<file path="config.mk">
export PLATFORM = ihp-sg13g2
export DESIGN_NAME = lzc_dichotomy_pipe
export DESIGN_NICKNAME = d
export VERILOG_FILES = /design/src/rtl/lzc_pkg.sv /design/src/rtl/lzc_dichotomy_stage.sv /design/src/rtl/lzc_dichotomy_pipe.sv
export SDC_FILE = /design/constraint.sdc
export NUM_CORES = 1
export LEC_CHECK = 0
export ABC_CLOCK_PERIOD_IN_PS = 900
export BUFFER_PORTS_ARGS = -buffer_cell sg13g2_buf_2
export CAP_MARGIN = 10
export CORE_AREA = 20 20 92 95
export DETAILED_ROUTE_END_ITERATION = 8
export DIE_AREA = 0 0 112 115
export GPL_ROUTABILITY_DRIVEN = 0
export PLACE_DENSITY = 0.74
export SYNTH_ARGS = -nofsm -noshare
export SYNTH_HDL_FRONTEND = slang
export SYNTH_HIERARCHICAL = 1
export SYNTH_SLANG_ARGS = --single-unit
export TNS_END_PERCENT = 10
</file>
<file path="constraint.sdc">
create_clock -name clk -period 0.9 [get_ports clk]
set_input_delay 0.09 -clock clk [delete_from_list [all_inputs] [get_ports clk]]
set_output_delay 0.09 -clock clk [all_outputs]
set_load 0.01 [all_outputs]
</file>
<file path="src/rtl/lzc_pkg.sv">
// Shared types and helpers for the pipelined dichotomy leading-zero counter.
package lzc_pkg;

  localparam int LZC_DEF_WIDTH = 8;
  localparam int LZC_DEF_TAG_W = 4;

  function automatic int lzc_cnt_w(input int width);
    return $clog2(width);
  endfunction

  // Result bundle at default widths; width-generic users declare the same
  // layout locally with lzc_cnt_w(WIDTH).
  typedef struct packed {
    logic [lzc_cnt_w(LZC_DEF_WIDTH)-1:0] cnt;
    logic                                zero;
    logic [LZC_DEF_TAG_W-1:0]            tag;
  } lzc_res_t;

endpackage

</file>
<file path="src/rtl/lzc_dichotomy_stage.sv">
// One halving step of the leading-zero counter with a valid/ready register slice.
// Optional normalising shift is present when LZC_NORM_EN is defined.
module lzc_dichotomy_stage
  import lzc_pkg::*;
#(
  parameter int WIN_W  = LZC_DEF_WIDTH,
  parameter int STAGE  = 0,
  parameter int CNT_W  = lzc_cnt_w(LZC_DEF_WIDTH),
`ifdef LZC_NORM_EN
  parameter int NORM_W = LZC_DEF_WIDTH,
`endif
  parameter int TAG_W  = LZC_DEF_TAG_W
) (
  input  logic               clk,
  input  logic               rst_n,
  input  logic               i_valid,
  output logic               o_ready,
  input  logic [WIN_W-1:0]   i_win,
  input  logic [CNT_W-1:0]   i_cnt,
  input  logic [TAG_W-1:0]   i_tag,
`ifdef LZC_NORM_EN
  input  logic [NORM_W-1:0]  i_norm,
  output logic [NORM_W-1:0]  o_norm,
`endif
  output logic               o_valid,
  input  logic               i_ready,
  output logic [WIN_W/2-1:0] o_win,
  output logic [CNT_W-1:0]   o_cnt,
  output logic [TAG_W-1:0]   o_tag
);

  localparam int HALF = WIN_W / 2;
  localparam logic [CNT_W-1:0] CNT_BIT = CNT_W'(1) << (CNT_W - 1 - STAGE);

  logic              w_upper_zero;
  logic              w_load;
  logic [HALF-1:0]   w_win_nx;
  logic [CNT_W-1:0]  w_cnt_nx;
  logic              r_valid;
  logic [HALF-1:0]   r_win;
  logic [CNT_W-1:0]  r_cnt;
  logic [TAG_W-1:0]  r_tag;
`ifdef LZC_NORM_EN
  logic [NORM_W-1:0] w_norm_nx;
  logic [NORM_W-1:0] r_norm;
`endif

  assign w_upper_zero = ~|i_win[WIN_W-1:HALF];
  assign o_ready      = ~r_valid | i_ready;
  assign w_load       = i_valid & o_ready;

  // NOTE: every always_comb output gets a default first so no path can infer a latch.
  always_comb begin
    w_win_nx = i_win[WIN_W-1:HALF];
    w_cnt_nx = i_cnt;
`ifdef LZC_NORM_EN
    w_norm_nx = i_norm;
`endif
    if (w_upper_zero) begin
      w_win_nx = i_win[HALF-1:0];
      w_cnt_nx = i_cnt | CNT_BIT;
`ifdef LZC_NORM_EN
      w_norm_nx = i_norm << HALF;
`endif
    end
  end

  // NOTE: state is updated with non-blocking assignments so all stages shift on the same edge.
  always_ff @(posedge clk or negedge rst_n) begin
    if (!rst_n) r_valid <= 1'b0;
    else if (o_ready) r_valid <= i_valid;
  end

  // NOTE: payload has no reset; it is only ever observed qualified by r_valid.
  always_ff @(posedge clk) begin
    if (w_load) begin
      r_win <= w_win_nx;
      r_cnt <= w_cnt_nx;
      r_tag <= i_tag;
`ifdef LZC_NORM_EN
      r_norm <= w_norm_nx;
`endif
    end
  end

  assign o_valid = r_valid;
  assign o_win   = r_win;
  assign o_cnt   = r_cnt;
  assign o_tag   = r_tag;
`ifdef LZC_NORM_EN
  assign o_norm  = r_norm;
`endif

endmodule

</file>
<file path="src/rtl/lzc_dichotomy_pipe.sv">
// Streaming leading-zero counter: one count bit per registered stage, MSB first.
// Define LZC_NORM_EN to add the normalised-word output out_norm.
module lzc_dichotomy_pipe
  import lzc_pkg::*;
#(
  parameter  int WIDTH = LZC_DEF_WIDTH,
  parameter  int TAG_W = LZC_DEF_TAG_W,
  localparam int CNT_W = lzc_cnt_w(WIDTH)
) (
  input  logic             clk,
  input  logic             rst_n,
  input  logic             in_valid,
  output logic             in_ready,
  input  logic [WIDTH-1:0] in_data,
  input  logic [TAG_W-1:0] in_tag,
`ifdef LZC_NORM_EN
  output logic [WIDTH-1:0] out_norm,
`endif
  output logic             out_valid,
  input  logic             out_ready,
  output logic [CNT_W-1:0] out_cnt,
  output logic             out_zero,
  output logic [TAG_W-1:0] out_tag
);

  typedef struct packed {
    logic [CNT_W-1:0] cnt;
    logic             zero;
    logic [TAG_W-1:0] tag;
  } res_t;

  // Windows of width WIDTH, WIDTH/2, ..., 1 packed end to end.
  localparam int BUS_W = 2 * WIDTH - 1;

  logic [BUS_W-1:0] w_win_bus;
  logic [CNT_W:0]   w_valid;
  logic [CNT_W:0]   w_ready;
  logic [CNT_W-1:0] w_cnt [CNT_W+1];
  logic [TAG_W-1:0] w_tag [CNT_W+1];
  res_t             w_res;
`ifdef LZC_NORM_EN
  logic [WIDTH-1:0] w_norm [CNT_W+1];

  assign w_norm[0] = in_data;
`endif

  assign w_win_bus[WIDTH-1:0] = in_data;
  assign w_valid[0]           = in_valid;
  assign w_ready[CNT_W]       = out_ready;
  assign w_cnt[0]             = '0;
  assign w_tag[0]             = in_tag;
  assign in_ready             = w_ready[0];

  for (genvar k = 0; k < CNT_W; k++) begin : g_stage
    localparam int WIN_W = WIDTH >> k;
    localparam int OFF_I = 2 * WIDTH - 2 * WIN_W;
    localparam int OFF_O = 2 * WIDTH - WIN_W;

    lzc_dichotomy_stage #(
      .WIN_W  (WIN_W),
      .STAGE  (k),
      .CNT_W  (CNT_W),
`ifdef LZC_NORM_EN
      .NORM_W (WIDTH),
`endif
      .TAG_W  (TAG_W)
    ) u_stage (
      .clk     (clk),
      .rst_n   (rst_n),
      .i_valid (w_valid[k]),
      .o_ready (w_ready[k]),
      .i_win   (w_win_bus[OFF_I +: WIN_W]),
      .i_cnt   (w_cnt[k]),
      .i_tag   (w_tag[k]),
`ifdef LZC_NORM_EN
      .i_norm  (w_norm[k]),
      .o_norm  (w_norm[k+1]),
`endif
      .o_valid (w_valid[k+1]),
      .i_ready (w_ready[k+1]),
      .o_win   (w_win_bus[OFF_O +: WIN_W/2]),
      .o_cnt   (w_cnt[k+1]),
      .o_tag   (w_tag[k+1])
    );
  end

  // Outputs read zero whenever no result is presented.
  always_comb begin
    w_res = '0;
    if (w_valid[CNT_W]) begin
      w_res.cnt  = w_cnt[CNT_W];
      w_res.zero = ~w_win_bus[BUS_W-1];
      w_res.tag  = w_tag[CNT_W];
    end
  end

  assign out_valid = w_valid[CNT_W];
  assign out_cnt   = w_res.cnt;
  assign out_zero  = w_res.zero;
  assign out_tag   = w_res.tag;
`ifdef LZC_NORM_EN
  assign out_norm  = w_valid[CNT_W] ? w_norm[CNT_W] : '0;
`endif

endmodule
</file>
==> out/qor.json, run 1 <==
{
  "cap_viol_max_count": 0,
  "fin_hold_ws_ns": 0.0655,
  "synth.avg_cell_area_sq_um": 23.1,
  "final.setup_skew_ns": 0.00509,
  "post-dp-hpwl_um": 2660,
  "post-route-drc-count": 0,
  "post_synth_num_cell_types": 19,
  "comb_power_share": 0.154,
  "postRouteWirelength_um": 3430,
  "crit_top_cell": "nand2b_2",
  "die-height_um": 115,
  "routed-wl-metal3_um": 1330,
  "max-clock-path-buffers": 2,
  "root_buffer": "buf_4",
  "layout_cell_share_with_drive_strength_beyond_1": 0.302,
  "well_tap_count": 0,
  "start_util": 0.476,
  "wl_per_cell_um": 18.8,
  "min_period_over_period": 1.05,
  "detail_route.iter0.violations": 21,
  "fin_setup_tns_ns": -0.235,
  "holdCritPathClass": "primary input to asynchronous set/reset pin",
  "drt_pass1_iterations": 4,
  "route.vias.total": 833,
  "die_x_um": 112,
  "place_worst_setup_slack_ns": -0.0329,
  "wl_metal4_um": 0,
  "power-per-cell-area_nw_per_um2": 1160,
  "clock_tree.htree_level_count": 3,
  "synth_seq_area_share": 0.621,
  "critPathLaunchType": "flip-flop",
  "swShare": 0.175,
  "critical-path-slowest-cell": "dfrbpq_2",
  "area_share_of_the_largest_cell_type_after_synthesis": 0.621,
  "timing.critical_path.buf_inv": 2,
  "globalRouteTotalUtil": 0.0408,
  "grt_pass1_wl_um": 5480,
  "netSwitchingPower_uw": 645,
  "finalSetupViolCount": 12,
  "grt_max_degree": 9,
  "total_leakage_power_nw": 143,
  "nFillCells": 262,
  "drv_fanout": 0,
  "critPathRequiredTime_ns": 1.00,
  "numClockSinks": 31,
  "grt_antenna_before_repair": 0,
  "clock_power_share": 0.210,
  "worst_setup_hold_path_clk_slew_ns": 0.04,
  "yosys_register_bits": 31,
  "critical_path.max_stage_delay_ns": 0.19,
  "synth_area_leader_cell": "dfrbpq_1",
  "numPortBuffers": 25,
  "number_of_global_route_vias_before_repair": 914,
  "ir_worst_vdd_mv": 5.20,
  "synth.yosys.warnings": 6,
  "violations_in_the_final_reports": "setup timing",
  "antenna_violating_nets_post_route": 0,
  "core_area_sq_um": 5140,
  "crit_chain": "nand2b_2 > nand2b_2 > nand2b_2 > buf_8 > buf_2 > a21oi_1 > a21oi_2",
  "netlist_instances": 106,
  "worst_slew_margin_rel": 0.934,
  "post-route-worst-setup-slack_ns": -0.0467,
  "floorplan.rows": 19,
  "crit-reg2reg-launch": "g_stage[2].u_stage/o_valid",
  "clock_tree_from_tritoncts": "built",
  "metal2Wirelength_um": 2100,
  "fmax_ghz": 1.06,
  "area_growth_pct": 30.5,
  "crit_start": "g_stage[2].u_stage/o_valid",
  "seq_power_share": 0.636,
  "final_max_slew_viol_count": 0,
  "report.final.hold_viol_count": 0,
  "grt.overflow.total": 0,
  "post-route-min-period_ns": 0.947,
  "synth.area.top_cells": "dfrbpq_1 62%, mux2_1 16%, a21oi_1 5.6%, and2_1 2.6%, buf_8 1.9%",
  "ios": 26,
  "numCtsBuffers": 9,
  "critical_path.endpoint_type": "flip-flop",
  "die_area_sq_um": 12900,
  "nNetsFinal": 193,
  "status": "finished, violations left",
  "maximum_fanout_encountered_on_the_critical_timing_path": 6,
  "critPathTopFamily": "simple AND/OR/NAND/NOR gates",
  "insertion_delay_ns": 0.21,
  "worst-setup-path-type": "flip-flop to flip-flop",
  "viasPerCell": 4.58,
  "netlist_area_pre_place_sq_um": 2450,
  "tightestPinTransition_ns": 0.166,
  "rsz_0062_raised_after_global_routing": "true",
  "arr_time_crit_path_ns": 1.04,
  "antennaDiodeCount": 0,
  "power.internal_mw": 3.05
}
-- area by class of cell --
class                   instances  area (sq um)  area share
tie cells                      31           225      0.0705
clock inverters                 1          5.44     0.00171
repair buffers                 35           383       0.120
multi-input cells              66           867       0.272
clock buffers                  15           174      0.0546
inverters                       3          16.3     0.00512
flip-flops and latches         31          1520       0.476
-- power groups by stage --
stage	sequential (mW)	clock [mW]	combinational (mW)
floorplan	2.33	0	0.376
global placement	2.36	0	0.522
detailed placement	2.37	0	0.533
CTS	2.35	0.789	0.568
global route	2.37	0.857	0.628
finish	2.35	0.775	0.570
-- state kept, by name (all words and copies together) (netlist names) --
register / flops
g_stage.u_stage/o_cnt: 9
g_stage.u_stage/o_tag: 12
g_stage.u_stage/o_win: 7
g_stage.u_stage/o_valid: 3
-- kinds of logic after synthesis --
family	count (synthesis)	synth area share
AOI/OAI and AO/OA	18	0.0682
buffers and inverters	5	0.0260
DFF	31	0.621
muxes	23	0.171
other	4	0.0119
and+or+nand+nor	25	0.102
-- per-stage QoR --
| stage | util | power [mW] | instance area [sq um] | instances |
|---|---|---|---|---|
| floorplan | - | 2.71 | 2640 | 133 |
| global placement | 0.561 | 2.88 | 2880 | 162 |
| detailed placement | 0.561 | 2.91 | 2880 | 162 |
| CTS | 0.616 | 3.71 | 3160 | 182 |
| global route | 0.621 | 3.86 | 3190 | 182 |
| finish | 0.621 | 3.69 | 3190 | 182 |
-- cell usage after synthesis (all sizes together) --
master	instances
dfrbpq	31
mux2	23
a21oi	15
and2	8
nand2b	7
nor2b	5
inv	3
tiehi	3
buf	2
nand2	2
nor2	2
o21ai	2
a21o	1
or2	1
tielo	1
-- what timing repair did --
| item | CTS | global route |
|---|---|---|
| gates resized for setup | 11 | 5 |
| hold buffers | 0 | 0 |
| setup buffers | 4 | 0 |
| endpoints found under the setup margin | 5 | 28 |
-- layer usage --
metal   vias to the layer above  GRT usage  part of all wire
Metal1                      502          -                 -
Metal2                      331      0.117              0.61
Metal3                        0     0.0558              0.39
Metal4                        0          0                 0
Metal5                        -          0                 0
-- placed cells by master, fill, tap and decap left out, types with 5 or more instances in the layout --
cell type   n
buf_8       5
and2_1      7
buf_2      26
buf_1      10
dfrbpq_1   30
tiehi      28
buf_4       9
mux2_1     22
a21oi_2     6
a21oi_1     9
-- worst paths after layout --
kind / to / slack [ns] / depth (start not counted)
hold reg to reg: g_stage[0].u_stage/o_cnt[2] / 0.30 / 2
setup / recovery: g_stage[0].u_stage/o_win[0] / -0.05 / 7
min in group clk: g_stage[0].u_stage/o_tag[2] / 0.07 / 2
hold / removal: g_stage[2].u_stage/o_valid / 0.07 / 1
max in group asynchronous: g_stage[1].u_stage/o_valid / 0.81 / 1
setup reg to reg: g_stage[0].u_stage/o_win[0] / -0.05 / 7
-- worst reg2reg max path, stage delays in order (launching register included) --
cell      delay (ns)
dfrbpq_2        0.19
nand2b_2        0.05
nand2b_2        0.11
nand2b_2        0.13
buf_8           0.09
buf_2           0.10
a21oi_1         0.12
a21oi_2         0.04
No activity file was read; power rests on OpenSTA's default activity.
==> inputs of run 2 (changes only) <==
CELL_PAD_IN_SITES_DETAIL_PLACEMENT = 1   (was not set)
CELL_PAD_IN_SITES_GLOBAL_PLACEMENT = 2   (was not set)
CORE_AREA = 20 20 105 108   (was 20 20 92 95)
DIE_AREA = 0 0 125 128   (was 0 0 112 115)
PLACE_DENSITY = not set   (was 0.74)
PLACE_DENSITY_LB_ADDON = 0.1   (was not set)
==> out/qor.json, run 2 (synthesized netlist as in run 1, its figures left out) <==
{
  "numClockSinks": 31,
  "power-per-cell-area_nw_per_um2": 1160,
  "grt_max_degree": 9,
  "worst_slew_margin_rel": 0.934,
  "postRouteWirelength_um": 3810,
  "die_x_um": 125,
  "power.internal_mw": 3.05,
  "number_of_global_route_vias_before_repair": 999,
  "ios": 26,
  "layout_cell_share_with_drive_strength_beyond_1": 0.295,
  "post-route-min-period_ns": 0.933,
  "worst-setup-path-type": "flip-flop to primary output",
  "wl_per_cell_um": 20.8,
  "globalRouteTotalUtil": 0.0386,
  "grt_pass1_wl_um": 6290,
  "clock_tree.htree_level_count": 3,
  "numCtsBuffers": 9,
  "swShare": 0.173,
  "min_period_over_period": 1.04,
  "tightestPinTransition_ns": 0.165,
  "netSwitchingPower_uw": 637,
  "final_util": 0.454,
  "insertion_delay_ns": 0.22,
  "cap_viol_max_count": 0,
  "most-common-layout-cells": "30 x dfrbpq_1, 28 x tiehi, 28 x buf_2, 22 x mux2_1, 12 x a21oi_1",
  "layout.cells.most_common": "dfrbpq_1",
  "total_leakage_power_nw": 242,
  "antennaDiodeCount": 0,
  "ir_worst_vdd_mv": 13.7,
  "rsz_0062_raised_after_global_routing": "true",
  "detail_route.iter0.violations": 27,
  "status": "finished, violations left",
  "clock_power_share": 0.209,
  "drv_fanout": 0,
  "arr_time_crit_path_ns": 0.84,
  "nNetsFinal": 194,
  "numPortBuffers": 25,
  "report.final.hold_viol_count": 0,
  "floorplan.rows": 22,
  "maximum_fanout_encountered_on_the_critical_timing_path": 2,
  "critPathRequiredTime_ns": 0.81,
  "comb_power_share": 0.155,
  "violations_in_the_final_reports": "setup timing",
  "grt_antenna_before_repair": 0,
  "drt_pass1_iterations": 3,
  "holdCritPathClass": "primary input to asynchronous set/reset pin",
  "grt.overflow.total": 0,
  "largest_register_ffs": 12,
  "post-route-worst-setup-slack_ns": -0.0328,
  "max-clock-path-buffers": 2,
  "start_util": 0.348,
  "final.setup_skew_ns": 0.00502,
  "antenna_violating_nets_post_route": 0,
  "seq_power_share": 0.637,
  "well_tap_count": 0,
  "fmax_ghz": 1.07,
  "critPathLaunchType": "flip-flop",
  "die-height_um": 128,
  "finalSetupViolCount": 12,
  "core_area_sq_um": 7030,
  "route.vias.total": 843,
  "post-route-drc-count": 0,
  "viasPerCell": 4.61,
  "worst_setup_hold_path_clk_slew_ns": 0.04,
  "numPlacedInstances": 163,
  "clock_tree_from_tritoncts": "built",
  "nFillCells": 476,
  "final_max_slew_viol_count": 0,
  "area_growth_pct": 30.3,
  "post_cts_hold_buffer_count": 0,
  "totalPowerFinal_mw": 3.69,
  "post-dp-hpwl_um": 2980,
  "root_buffer": "buf_4",
  "critical_path.endpoint_type": "primary output",
  "die_area_sq_um": 16000,
  "layoutNonFillerInstCount": 183
}
## run 2: worst max-delay path, cell delays in order (launching register included)
cell and delay, ns:
dfrbpq_2 0.19, nand2b_2 0.05, nand2b_2 0.11, nand2b_2 0.12, buf_8 0.09, buf_8 0.07
## run 2: area by class of cell
| cell class | count | area, sq um | share of cell area |
|---|---|---|---|
| Tie cell | 31 | 225 | 0.0706 |
| Clock inverter | 1 | 5.44 | 0.00171 |
| Sequential cell | 31 | 1520 | 0.477 |
| Clock buffer | 15 | 174 | 0.0547 |
| Multi-Input combinational cell | 66 | 851 | 0.267 |
| Inverter | 3 | 16.3 | 0.00513 |
| Timing Repair Buffer | 36 | 394 | 0.124 |
## run 2: path summary, 6_finish.rpt
check / cells past startpoint / from / slack, ns / endpoint
worst max-delay path: 5 / g_stage[2].u_stage/o_valid / -0.03 / in_ready
worst min-delay path: 1 / rst_n / 0.06 / g_stage[2].u_stage/o_valid
worst max register to register: 7 / g_stage[2].u_stage/o_valid / -0.02 / g_stage[0].u_stage/o_win[3]
worst min register to register: 2 / g_stage[0].u_stage/o_win[0] / 0.29 / g_stage[0].u_stage/o_win[0]
max in group asynchronous: 1 / rst_n / 0.82 / g_stage[0].u_stage/o_valid
min in group clk: 2 / in_tag[1] / 0.07 / g_stage[0].u_stage/o_tag[1]
## run 2: per-stage QoR
step / setup TNS, ns / hold slack, ns / worst slack (ns) / cell area (sq um)
6_report: -0.151 / 0.0558 / -0.0328 / 3190
5_1_grt: -1.42 / 0.0307 / -0.107 / 3190
4_1_cts: -0.182 / 0.0468 / -0.0451 / 3170
3_5_place_dp: -0.0745 / 0.279 / -0.0229 / 2890
3_3_place_gp: -0.00692 / 0.279 / -0.00299 / 2890
2_1_floorplan: -1.04 / 0.187 / -0.130 / 2640
## run 2: metal layers
layer / up-vias / routed length (um) / global-route usage
Metal3: 2 / 1690 / 0.0618
Metal1: 502 / - / -
Metal4: 0 / 5 / 0
Metal2: 339 / 2110 / 0.0976
Metal5: - / 0 / 0
## run 2: power groups by stage
stage / registers, mW / clock network (mW) / logic [mW]
6_report: 2.35 / 0.769 / 0.570
5_1_grt: 2.38 / 0.866 / 0.634
4_1_cts: 2.36 / 0.804 / 0.576
3_5_place_dp: 2.37 / 0 / 0.541
3_3_place_gp: 2.37 / 0 / 0.530
2_1_floorplan: 2.33 / 0 / 0.376
## run 2: repair_timing
item                                    in CTS  in global routing
endpoints found under the setup margin      12                 19
gates resized for setup                      7                  3
setup buffers                                3                  1
pin swaps                                    0                  0
hold endpoints to repair                     0                  0
==> inputs of run 3 (changes only) <==
CORE_AREA = 17 17 102 105   (was 20 20 105 108)
DIE_AREA = 0 0 119 122   (was 0 0 125 128)
SLEW_MARGIN = 0   (was not set)
==> out/qor.json, run 3 (synthesized netlist as in run 1, its figures left out) <==
{
  "grt_max_degree": 9,
  "well_tap_count": 0,
  "drt_pass1_iterations": 3,
  "post-route-drc-count": 0,
  "numCtsBuffers": 9,
  "area_growth_pct": 30.2,
  "wl_metal4_um": 0,
  "finalSetupViolCount": 15,
  "die-height_um": 122,
  "post-route-worst-setup-slack_ns": -0.0415,
  "numClockSinks": 31,
  "maximum_fanout_encountered_on_the_critical_timing_path": 3,
  "status": "finished, violations left",
  "antennaDiodeCount": 0,
  "worst-setup-path-type": "flip-flop to primary output",
  "clock_tree.htree_level_count": 3,
  "largest_register_ffs": 12,
  "globalRouteTotalUtil": 0.0376,
  "r2r_setup_slack_ns": -0.03,
  "number_of_global_route_vias_before_repair": 951,
  "worst_setup_hold_path_clk_slew_ns": 0.04,
  "grt_antenna_before_repair": 0,
  "placedInstanceArea_sq_um": 2880,
  "start_util": 0.348,
  "postRouteWirelength_um": 3520,
  "layout_cell_share_with_drive_strength_beyond_1": 0.308,
  "fin_setup_tns_ns": -0.298,
  "fmax_ghz": 1.06,
  "route.vias.total": 850,
  "insertion_delay_ns": 0.21,
  "max-clock-path-buffers": 2,
  "arr_time_crit_path_ns": 0.85,
  "worst_slew_margin_rel": 0.935,
  "violations_in_the_final_reports": "setup timing",
  "grt.overflow.total": 0,
  "holdCritPathClass": "primary input to asynchronous set/reset pin",
  "grt_pass1_wl_um": 5880,
  "numPlacedInstances": 162,
  "drv_fanout": 0,
  "critPathLaunchType": "flip-flop",
  "wl_per_cell_um": 19.3,
  "ios": 26,
  "min_period_over_period": 1.05,
  "viasPerCell": 4.67,
  "final_max_slew_viol_count": 0,
  "ir_worst_vdd_mv": 5.18,
  "antenna_violating_nets_post_route": 0,
  "rsz_0062_raised_after_global_routing": "true",
  "final_util": 0.453,
  "place_worst_setup_slack_ns": -0.0432,
  "report.final.hold_viol_count": 0,
  "routed-wl-metal3_um": 1540,
  "final_design_area_no_fill_sq_um": 3180,
  "cap_viol_max_count": 0,
  "most-common-layout-cells": "30 x dfrbpq_1, 28 x tiehi, 27 x buf_2, 22 x mux2_1, 10 x buf_4",
  "power-per-cell-area_nw_per_um2": 1160,
  "die_area_sq_um": 14500,
  "die_x_um": 119,
  "post-dp-hpwl_um": 2790,
  "nNetsFinal": 193,
  "final.setup_skew_ns": 0.00583,
  "layoutNonFillerInstCount": 182,
  "clock_tree_from_tritoncts": "built",
  "layout.cells.most_common": "dfrbpq_1",
  "tightestPinTransition_ns": 0.163,
  "critical_path.endpoint_type": "primary output",
  "floorplan.rows": 22,
  "numPortBuffers": 25,
  "root_buffer": "buf_4",
  "detail_route.iter0.violations": 14,
  "core_area_sq_um": 7030,
  "post_cts_hold_buffer_count": 0,
  "metal2Wirelength_um": 1980,
  "post-route-min-period_ns": 0.941,
  "critPathRequiredTime_ns": 0.81,
  "total_leakage_power_nw": 242
}
[run 3: changes by cell type in the layout (fill, tap and decap cells not counted)]
cell / delta
a21oi_2: +3
buf_2: -1
buf_4: +1
a21oi_1: -3
buf_8: -1
[run 3: worst max-delay path, cell delays in order, from the launching register on]
cell and delay, ns:
dfrbpq_2 0.20, nand2b_2 0.05, nand2b_2 0.11, nand2b_2 0.13, buf_8 0.09, buf_8 0.07
[run 3: timing repair]
action / CTS / global route
resized for setup: 6 / 8
setup buffers: 3 / 1
setup endpoints to repair: 5 / 27
pin swaps: 0 / 2
[run 3: path summary, 6_finish.rpt]
| path | start | cells after the start | endpoint |
|---|---|---|---|
| setup / recovery | g_stage[2].u_stage/o_valid | 5 | in_ready |
| hold / removal | rst_n | 1 | g_stage[0].u_stage/o_valid |
| setup reg to reg | g_stage[2].u_stage/o_valid | 6 | g_stage[0].u_stage/o_tag[3] |
| hold reg to reg | g_stage[0].u_stage/o_win[0] | 2 | g_stage[0].u_stage/o_win[0] |
| max in group asynchronous | rst_n | 1 | g_stage[2].u_stage/o_valid |
| min in group clk | in_tag[0] | 2 | g_stage[0].u_stage/o_tag[0] |
[run 3: layout make-up]
class	count	area, sq um
Fill cell	477	3840
Sequential cell	31	1520
Multi-Input combinational cell	66	867
Timing Repair Buffer	35	376
Tie cell	31	225
Clock buffer	15	174
Inverter	3	16.3
Clock inverter	1	5.44
[run 3: routing by layer]
metal / GRT usage / vias to the layer above / share of wire
Metal4: 0 / 0 / 0
Metal3: 0.0587 / 0 / 0.44
Metal1: - / 499 / -
Metal5: 0 / - / 0
Metal2: 0.0968 / 351 / 0.56
[run 3: where the power goes]
group | internal [mW] | switching [mW] | total (mW)
Sequential | 2.24 | 0.107 | 2.35
Clock | 0.443 | 0.327 | 0.770
Combinational | 0.363 | 0.199 | 0.562
Total | 3.04 | 0.633 | 3.68
[run 3: metrics by stage]
stage	total power [mW]	hold slack, ns
floorplan	2.71	0.187
global placement	2.89	0.279
detailed placement	2.91	0.284
CTS	3.71	0.0590
global route	3.86	0.0493
finish	3.68	0.0641
